## config.mk

```make
export PLATFORM = asap7
export DESIGN_NAME = pipo_share_arbiter
export DESIGN_NICKNAME = d
export VERILOG_FILES = /design/src/rtl/pipo_share_arbiter.sv
export SDC_FILE = /design/constraint.sdc
export NUM_CORES = 1
export LEC_CHECK = 0
export ABC_AREA = 1
export ABC_CLOCK_PERIOD_IN_PS = 285
export CAP_MARGIN = 15
export CORE_ASPECT_RATIO = 0.8
export CORE_MARGIN = 1
export CORE_UTILIZATION = 30
export CORNER = BC
export CTS_BUF_LIST = BUFx8_ASAP7_75t_R
export CTS_CLUSTER_DIAMETER = 30
export DETAILED_ROUTE_END_ITERATION = 7
export DONT_BUFFER_PORTS = 1
export GPL_ROUTABILITY_DRIVEN = 0
export PLACE_DENSITY = 0.5
export SLEW_MARGIN = 40
export SYNTH_ARGS = -nofsm -noshare
export SYNTH_HDL_FRONTEND = slang
export SYNTH_SLANG_ARGS = --single-unit
```

## constraint.sdc

```tcl
# times in ps, capacitances in fF
create_clock -name clk -period 285 [get_ports clk]
set_input_delay 57 -clock clk [delete_from_list [all_inputs] [get_ports clk]]
set_output_delay 57 -clock clk [all_outputs]
set_load 5 [all_outputs]
```

## src/rtl/pipo_share_arbiter.sv

```systemverilog
// Round-robin arbiter/sequencer that loads one requester's word into a shared PIPO register.
// Latency: req sampled at edge k -> gnt/q/q_valid visible after edge k; q held HOLD cycles.
// Backpressure: requesters keep req high until they see gnt; req is ignored while busy.
module pipo_share_arbiter #(
    parameter int n    = 3,
    parameter int R    = 4,
    parameter int HOLD = 2
) (
    input  logic                 clk,
    input  logic                 rst,
    input  logic [R-1:0]         req,
    input  logic [R*n-1:0]       a,
    input  logic                 flush,
    output logic [R-1:0]         gnt,
    output logic [n-1:0]         q,
    output logic                 q_valid,
    output logic [$clog2(R)-1:0] q_owner,
    output logic                 busy
);

    localparam int IW = $clog2(R);
    localparam int CW = (HOLD > 1) ? $clog2(HOLD) : 1;
    localparam logic [CW-1:0] CNT_INIT = CW'(HOLD - 1);
    localparam logic [IW-1:0] LAST_IDX = IW'(R - 1);
    localparam logic [R-1:0]  ONE_HOT0 = R'(1);

    typedef enum logic {ST_IDLE, ST_HOLD} state_t;

    state_t        state;
    logic [IW-1:0] ptr;
    logic [CW-1:0] cnt;
    logic [IW-1:0] win;
    logic [IW-1:0] cand;
    logic          found;

    // Round-robin search: first set req bit starting at ptr, wrapping modulo R.
    always_comb begin
        win   = '0;
        cand  = '0;
        found = 1'b0;
        for (int k = 0; k < R; k++) begin
            cand = IW'((int'(ptr) + k) % R);
            if (!found && req[cand]) begin
                found = 1'b1;
                win   = cand;
            end
        end
    end

    // Busy simply mirrors the HOLD state so requesters can see the register is taken.
    assign busy = (state == ST_HOLD);

    // Sequencer: grant and load in IDLE, count down the hold, release on expiry or flush.
    always_ff @(posedge clk or negedge rst) begin
        if (!rst) begin
            state   <= ST_IDLE;
            q       <= '0;
            q_valid <= 1'b0;
            gnt     <= '0;
            q_owner <= '0;
            ptr     <= '0;
            cnt     <= '0;
        end else begin
            case (state)
                ST_IDLE: begin
                    gnt <= '0;
                    // flush in IDLE suppresses any new grant on this edge
                    if (!flush && found) begin
                        q       <= a[win*n +: n];
                        q_owner <= win;
                        gnt     <= ONE_HOT0 << win;
                        q_valid <= 1'b1;
                        cnt     <= CNT_INIT;
                        ptr     <= (win == LAST_IDX) ? '0 : win + 1'b1;
                        state   <= ST_HOLD;
                    end
                end
                ST_HOLD: begin
                    // grant is a single-cycle pulse; req is not looked at here
                    gnt <= '0;
                    if (flush || cnt == '0) begin
                        // q and q_owner keep the last word for observation
                        q_valid <= 1'b0;
                        state   <= ST_IDLE;
                    end else begin
                        cnt <= cnt - 1'b1;
                    end
                end
                default: state <= ST_IDLE;
            endcase
        end
    end

endmodule

```

==> out/metrics.cfg, run 1 <==
[synthesis]
ys_warn_count = 1
synth-seq-area-share = 0.310
yosys.area.top_type = DFFASRHQNx1
ys.flop_type = DFFASRHQNx1
postSynthCellCount = 139
yosysTopAreaCellShare = 0.310
synthesis.area_sq_um = 17.1
ys_ff_latch = 14
postSynthAreaPerCell_sq_um = 0.123
yosysUniqueCellTypes = 22
ys_top_cells_by_area = DFFASRHQNx1 (31%), NAND2x1 (9.7%), OAI21x1 (8.2%), NOR2x1 (7.2%), AND2x2 (6.1%)
async_flop_share = 1.00

[worst_setup_path]
worst_ep_required_time_ps = 304
crit_fanout = 8
start_kind = flop
cp_num_buf_inv = 3
arrival_ps = 286
crit_type = flop to flop
crit_slowest_cell = DFFASRHQNx1
critPathMaxStageDelay_ps = 69
path_common_cell = NAND2x2
path_cells = BUFx3 > AND2x2 > OAI21x1 > NAND2x2 > INVx2 > NAND2x2 > NOR2x1 > INVx2 > AND3x1 > AOI22x1 > NAND2x2
critical_path.top_delay_family = simple AND/OR/NAND/NOR gates
endpoint_kind = flop

[global_route]
grt_pass1_wl_um = 515
grt_pass1_vias = 1113
grt_usage = 0.0433
grt_max_degree = 15
gr-total-overflow = 0

[die]
start_util = 0.315
pin_count = 30
die_w_um = 10.4
fp.dieH_um = 8.75
core_sq_um = 54.2
dieArea_sq_um = 91.4
rows = 24

[sta]
max_slew_margin = 0.772
tns_ps = 0
max_clock_freq_mhz = 3750
drv_slew = 0
report.final.hold_viol_count = 0
setup_violations = 0
finalCriticalPeriod_ps = 267
grt_setup_unrepaired = false
tightest_slew_ps = 73.0
finClkSkew_ps = 1.07
whs_ps = 5.35
fin_crit_sh = 0.935

[placed_design]
dp_hpwl_um = 258
portBuffers = 0

[cts]
cts_tree = done
postCtsSetupRepairBufs = 0
clk_root_buffer_cell = BUFx8
clk_pin_slew_ps = 10
cts_max_path_buffers = 2
cts_made_buffers = 3
cts_sinks = 14
cts_resized = 0
clock_latency_ps = 33
htreeDepth = 1
hold_buffers = 0

[outcome]
status = complete, no violations

[finish]
multi_input_area_sq_um = 9.96
synthToLayoutAreaGrowth_pct = 13.7
fin_nets = 175
seqCellArea_sq_um = 5.31
antenna_cells = 0
final_util = 0.359
n_fill_cell = 271
drive_gt1_frac = 0.200

[routing]
routedWlPerCell_um = 1.45
wl_um = 294
drtAntennaViolNets = 0
avgViaCountPerCell = 5.29
drc_errors = 0
drt_iter0_drc = 19
drtPass1Iterations = 2
vias = 1074

[run]
max_cap_viol_count = 0

[min_path]
hold_class = input port to async pin

cells in the mapped netlist (4+ instances only):
| cell | number |
|---|---|
| AO21x1 | 6 |
| NOR2x1 | 14 |
| AND2x2 | 12 |
| OAI21x1 | 12 |
| INVx1 | 21 |
| DFFASRHQNx1 | 14 |
| NAND2x2 | 6 |
| INVx2 | 5 |
| NAND3x1 | 6 |
| AND3x1 | 4 |
| NAND2x1 | 19 |
| AOI21x1 | 9 |
state kept, by name, summed over array words and instances (netlist names):
signal / flops
busy: 1
cnt: 1
gnt: 4
ptr: 2
q: 3
q_owner: 2
q_valid: 1
cell type report:
| type | count | area share |
|---|---|---|
| inverter | 26 | 0.0622 |
| timing repair buffer | 3 | 0.0135 |
| multi-input combinational | 94 | 0.512 |
| clock buffer | 4 | 0.0360 |
| tap | 48 | 0.0720 |
| sequential | 14 | 0.273 |
| tie | 14 | 0.0315 |
kinds of logic after synthesis:
kind of cell,Yosys count,share of synthesized area
flip-flops,14,0.310
other,1,0.00256
AND/OR/NAND/NOR,64,0.381
AO/OA/AOI/OAI,29,0.191
buffers and inverters,30,0.105
XOR/XNOR,1,0.0102
layer usage:
layer | up-vias | part of all wire | global-route usage | routed length (um)
M5 | 0 | 0.051 | 0.0144 | 15
M1 | 444 | - | - | -
M4 | 17 | 0.085 | 0.0216 | 25
M3 | 49 | 0.46 | 0.0844 | 134
M2 | 564 | 0.40 | 0.0908 | 118
M7 | - | 0 | 0 | 0
M6 | 0 | 0 | 0 | 0
final timing paths:
path                             start  slack (ps)         end  depth (start not counted)
max in group asynchronous          rst         269      gnt[2]                          0
worst max register to register  ptr[0]          18      ptr[1]                         11
worst min-delay path               rst           5  q_owner[1]                          0
worst max-delay path            ptr[0]          18      ptr[1]                         11
worst min register to register    q[2]          49        q[2]                          2
min in group clk                 flush          32        busy                          2
stage by stage:
step,setup slack (ps),area [sq um],instances
2_1_floorplan,59.8,17.7,152
3_3_place_gp,24.7,18.7,199
3_5_place_dp,19.5,18.7,199
4_1_cts,18.8,19.4,203
5_1_grt,8.40,19.4,203
6_report,18.4,19.4,203
layout by cell type, fill, tap and decap left out:
| cell | instances |
|---|---|
| XOR2x1 | 1 |
| TIEHIx1 | 14 |
| AOI21x1 | 9 |
| OAI22x1 | 1 |
| AOI22x1 | 1 |
| AO21x1 | 6 |
| NAND2x1 | 19 |
| NAND2x2 | 6 |
| NAND3x1 | 6 |
| OAI21x1 | 12 |
| NOR2x1 | 14 |
| AND2x4 | 1 |
| DFFASRHQNx1 | 14 |
| AND2x2 | 12 |
| BUFx3 | 3 |
| AND3x1 | 4 |
| BUFx8 | 4 |
| INVx1 | 21 |
| OR3x1 | 1 |
| NOR3x1 | 1 |
| INVx2 | 5 |
Power of run 1 is left out: the tool's default activity adds up to more than one toggle a clock period on the data nets, which glitch-free logic cannot reach.
==> run 2, diff against run 1 <==
ABC_AREA = unset   (was 1)
==> run 2 against run 1 <==
  * Clock skew shrank 0.32 ps
  * Synthesized area shrank 25%
  * Hold slack gained 0.41 ps
  * Maximum frequency grew 37%
  * Setup slack better by 72 ps
  * Sequential cell count did not move
  * Critical path depth shrank 7
  * Design area shrank 23%
  * Count of clock-buffer cells in the layout did not move
  * Critical path type unchanged
  * Die area fell by 20%
==> out/metrics.cfg, run 2 <==
[outcome]
status = complete, no violations

[cts]
cts_resized = 0
postCtsSetupRepairBufs = 0
hold_buffers = 0
cts_tree = done
clk_root_buffer_cell = BUFx8
clock_latency_ps = 32
htreeDepth = 1
cts_made_buffers = 3
cts_sinks = 14
clk_pin_slew_ps = 10
cts_max_path_buffers = 2

[sta]
fin_crit_sh = 0.684
tightest_slew_ps = 63.7
max_clock_freq_mhz = 5130
finalCriticalPeriod_ps = 195
finClkSkew_ps = 0.753
report.final.hold_viol_count = 0
max_slew_margin = 0.801
grt_setup_unrepaired = false
setup_violations = 0
drv_slew = 0
tns_ps = 0

[power]
pwr_density_cell_mw_per_mm2 = 24500
p_leak_nw = 6.41
ir_drop_mv = 5.78

[routing]
routedWlPerCell_um = 1.72
drt_iter0_drc = 11
drc_errors = 0
drtAntennaViolNets = 0
avgViaCountPerCell = 6.11
wl_um = 260
vias = 923
drtPass1Iterations = 4

[synthesis]
postSynthAreaPerCell_sq_um = 0.134
async_flop_share = 1.00
ys_warn_count = 1
synthMostInstantiatedCell = INVx1
ys_ff_latch = 14
ys.flop_type = DFFASRHQNx1
yosys.area.top_type = DFFASRHQNx1
synth-seq-area-share = 0.412
yosysTopAreaCellShare = 0.412
synth_common_cells = INVx1 (19), DFFASRHQNx1 (14), OA211x2 (10), OA21x2 (8), AO21x1 (6)
postSynthCellCount = 96
synthesis.area_sq_um = 12.9
yosysUniqueCellTypes = 27
ys_top_cells_by_area = DFFASRHQNx1 (41%), OA211x2 (9.1%), INVx1 (6.5%), OA21x2 (6.3%), AO21x1 (4.1%)

[finish]
top_register = gnt
layout_common_cells = INVx1 (19), DFFASRHQNx1 (14), TIEHIx1 (14)
drive_gt1_frac = 0.303
final_cells = 151
n_fill_cell = 226
top_regs = gnt: 4 flops, q: 3 flops
antenna_cells = 0
fin_nets = 129
synthToLayoutAreaGrowth_pct = 15.9
largest_register_ffs = 4
final_common_cell = INVx1

[worst_setup_path]
critical_path.top_delay_family = compound AO/OA/AOI/OAI gates
worst_ep_required_time_ps = 304
rr_worst_depth = 4
reg2reg_to = ptr[1]
reg2reg_slack_ps = 90
crit_fanout = 8
cp_num_buf_inv = 0
endpoint_kind = flop
r2r-start = ptr[0]
arrival_ps = 214
path_cells = AO22x1 > OAI21x1 > XOR2x2 > OA21x2
crit_slowest_cell = DFFASRHQNx1
start_kind = flop
crit_type = flop to flop
critPathMaxStageDelay_ps = 59

[global_route]
gr-total-overflow = 0
grt_pass1_wl_um = 395
grt_usage = 0.0434
grt_max_degree = 15
grt_pass1_vias = 795

[die]
rows = 21
dieArea_sq_um = 73.3
die_w_um = 9.32
start_util = 0.311
fp.dieH_um = 7.86
core_sq_um = 41.3
pin_count = 30

[min_path]
hold_class = input port to async pin

[run]
max_cap_viol_count = 0

[placed_design]
dp_hpwl_um = 209
portBuffers = 0
dp.cells = 147

## run 2: power by group
group	switching (W)	internal, W
clock network	0.0000260	0.0000632
registers	0.0000183	0.0000968
logic	0.0000924	0.0000686
total	0.000137	0.000229
## run 2: final cells by class
type	instances	area, sq um	area share
Sequential cell	14	5.31	0.356
Clock buffer	4	0.700	0.0469
Tie cell	14	0.612	0.0411
Tap cell	42	1.22	0.0821
Inverter	20	0.889	0.0596
Multi-Input combinational cell	57	6.18	0.414
## run 2: logic make-up after synthesis
| logic type | synth area share |
|---|---|
| buffers and inverters | 0.104 |
| DFF | 0.412 |
| xor gates and xnor gates | 0.0125 |
| AOI/OAI and AO/OA | 0.326 |
| and+or+nand+nor | 0.142 |
| other | 0.00340 |
## run 2: worst max-delay path by stage
stage / from / endpoint / slack [ps] / cells after the start
floorplan: req[3] / ptr[1] / 88 / 6
global placement: req[3] / ptr[1] / 90 / 5
detailed placement: req[1] / q[0] / 89 / 4
CTS: ptr[0] / ptr[1] / 91 / 5
global route: ptr[0] / ptr[1] / 86 / 5
finish: ptr[0] / ptr[1] / 90 / 4
## run 2: per-layer routing
| layer | share of wire | track usage | vias up | wire, um |
|---|---|---|---|---|
| M4 | 0.13 | 0.0306 | 16 | 35 |
| M6 | 0 | 0 | 0 | 0 |
| M1 | - | - | 345 | - |
| M2 | 0.38 | 0.100 | 485 | 100 |
| M7 | 0 | 0 | - | 0 |
| M5 | 0.046 | 0.00734 | 0 | 12 |
| M3 | 0.43 | 0.0756 | 77 | 112 |
## run 2: through the flow
stage / utilization / power, W / cell area [sq um] / hold WS, ps / setup WS, ps
finish: 0.361 / 0.000365 / 14.9 / 5.76 / 90.0
global route: 0.361 / 0.000377 / 14.9 / 4.81 / 85.9
CTS: 0.361 / 0.000369 / 14.9 / 5.65 / 90.6
detailed placement: 0.344 / 0.000279 / 14.2 / 39.0 / 88.5
global placement: 0.344 / 0.000279 / 14.2 / 38.8 / 90.5
floorplan: - / 0.000269 / 13.4 / 37.1 / 87.9
(Power assumes the default switching activity.)
==> run 3, diff against run 2 <==
ABC_CLOCK_PERIOD_IN_PS = 175   (was 285)
PLACE_DENSITY = 0.52   (was 0.5)
clock period = 175 ps   (was 285 ps; I/O delays follow)
==> run 3 against run 2 <==
  * The run now ends with negative setup slack unresolved
  * Core utilization up 3.0 points
  * Die area did not move
  * Sequential power rose by 57%
  * Critical path depth grew 1
  * Count of clock-buffer cells in the layout is the same
  * Via count is 7.8% higher
  * Clock skew rose by 0.26 ps
  * Clock power increased by 64%
  * Total power up 79%
  * Global-route usage increased by 0.29 points
  * Sequential cell count stayed put
  * Largest cell class unchanged
==> out/metrics.cfg, run 3 (synthesis gave the netlist of run 2 again) <==
[routing]
wl_um = 271
wl_m2_um = 98
dr_wl_m4_um = 26
routedWlPerCell_um = 1.64
vias = 995
drtPass1Iterations = 2
avgViaCountPerCell = 6.03
top_layer = M5
drtAntennaViolNets = 0
drc_errors = 0
dr_wl_m3_um = 126
drt_iter0_drc = 29

[worst_setup_path]
crit_fanout = 7
reg2reg_slack_ps = -9
crit_type = flop to flop
r2r-start = ptr[1]
rr_worst_depth = 5
worst_ep_required_time_ps = 203
reg2reg_to = q[1]
arrival_ps = 212
endpoint_kind = flop
start_kind = flop

[finish]
synthToLayoutAreaGrowth_pct = 25.4
final_cells = 165
final_util = 0.390
layout_common_cells = INVx1 (19), DFFASRHQNx1 (14), TIEHIx1 (14)
antenna_cells = 0
drive_gt1_frac = 0.390
top_regs = gnt: 4 flops, q: 3 flops
top_register = gnt
design_area_sq_um = 16.1
fin_nets = 143
final_common_cell = INVx1
largest_register_ffs = 4

[min_path]
worstHoldPathCells = 1
hold_start = flush
holdPathEnd = cnt
hold_class = input port to flop

[cts]
clock_latency_ps = 33
clk_root_buffer_cell = BUFx8
cts_sinks = 14
htreeDepth = 1
cts_max_path_buffers = 2
cts_made_buffers = 3
cts_tree = done
clk_pin_slew_ps = 10

[power]
p_total_w = 0.000654
p_leak_nw = 7.36
pwr_density_cell_mw_per_mm2 = 40500
ir_drop_mv = 8.36

[sta]
report.final.hold_viol_count = 0
tightest_slew_ps = 55.2
finalCriticalPeriod_ps = 184
max_clock_freq_mhz = 5440
grt_setup_unrepaired = true
drv_slew = 0
setup_slack_ps = -8.90
finClkSkew_ps = 1.01
max_slew_margin = 0.827
setup_violations = 7
tns_ps = -36.3
fin_crit_sh = 1.05

[die]
rows = 21
fp.dieH_um = 7.86
start_util = 0.311
die_w_um = 9.32
dieArea_sq_um = 73.3
core_sq_um = 41.3
pin_count = 30

[outcome]
violations = negative setup slack
status = complete, but fails checks

[placed_design]
place_area_sq_um = 15.1
dp_hpwl_um = 216
dp.cells = 157
portBuffers = 0

[global_route]
grt_pass1_vias = 971
gr-total-overflow = 0
grt_pass1_wl_um = 424
grt_usage = 0.0464
grt_max_degree = 15

[run]
max_cap_viol_count = 0

-- run 3: area by class of cell --
cell class / instances / area (sq um)
sequential: 14 / 5.31
clock buffer: 4 / 0.700
tie: 14 / 0.612
multi-input combinational: 57 / 6.20
fill: 216 / 25.2
tap: 42 / 1.22
inverter: 20 / 0.889
timing repair buffer: 14 / 1.21
-- run 3: what timing repair did --
item                                   CTS  global route
pin swaps                                5             6
gates resized for setup                  1             0
hold buffers                             1             0
setup buffers                            3             0
endpoints found under the hold margin   14             0
setup endpoints to repair                5            11
-- run 3: report_power, final --
group / switching (W) / leakage [nW] / internal [W] / total [W]
Sequential: 0.0000239 / 1.61 / 0.000158 / 0.000181
Combinational: 0.000169 / 5.14 / 0.000158 / 0.000327
Clock: 0.0000426 / 0.609 / 0.000103 / 0.000146
-- run 3: worst max path at each step --
stage | from | end
finish | ptr[1] | q[1]
floorplan | ptr[1] | q[0]
global route | ptr[1] | q[1]
global placement | ptr[1] | q[0]
detailed placement | ptr[1] | q[0]
CTS | ptr[1] | q[0]
-- run 3: metal layers --
| metal | vias to the layer above | GRT usage |
|---|---|---|
| M3 | 69 | 0.0914 |
| M7 | - | 0 |
| M2 | 533 | 0.0943 |
| M4 | 20 | 0.0267 |
| M1 | 373 | - |
| M5 | 0 | 0.0159 |
| M6 | 0 | 0 |
-- run 3: worst max-delay path, stage by stage, from the launching register on --
cell,delay (ps)
DFFASRHQNx1,53
OAI21x1,12
AO221x2,33
OA211x2,29
OR4x1,26
OA211x2,26
-- run 3: through the flow --
step	worst slack (ps)	hold WS (ps)
after floorplan	-4.65	18.1
after global placement	-7.25	18.5
after detailed placement	-9.65	18.4
after CTS	-8.31	4.83
after global routing	-12.2	4.30
final	-8.90	4.57
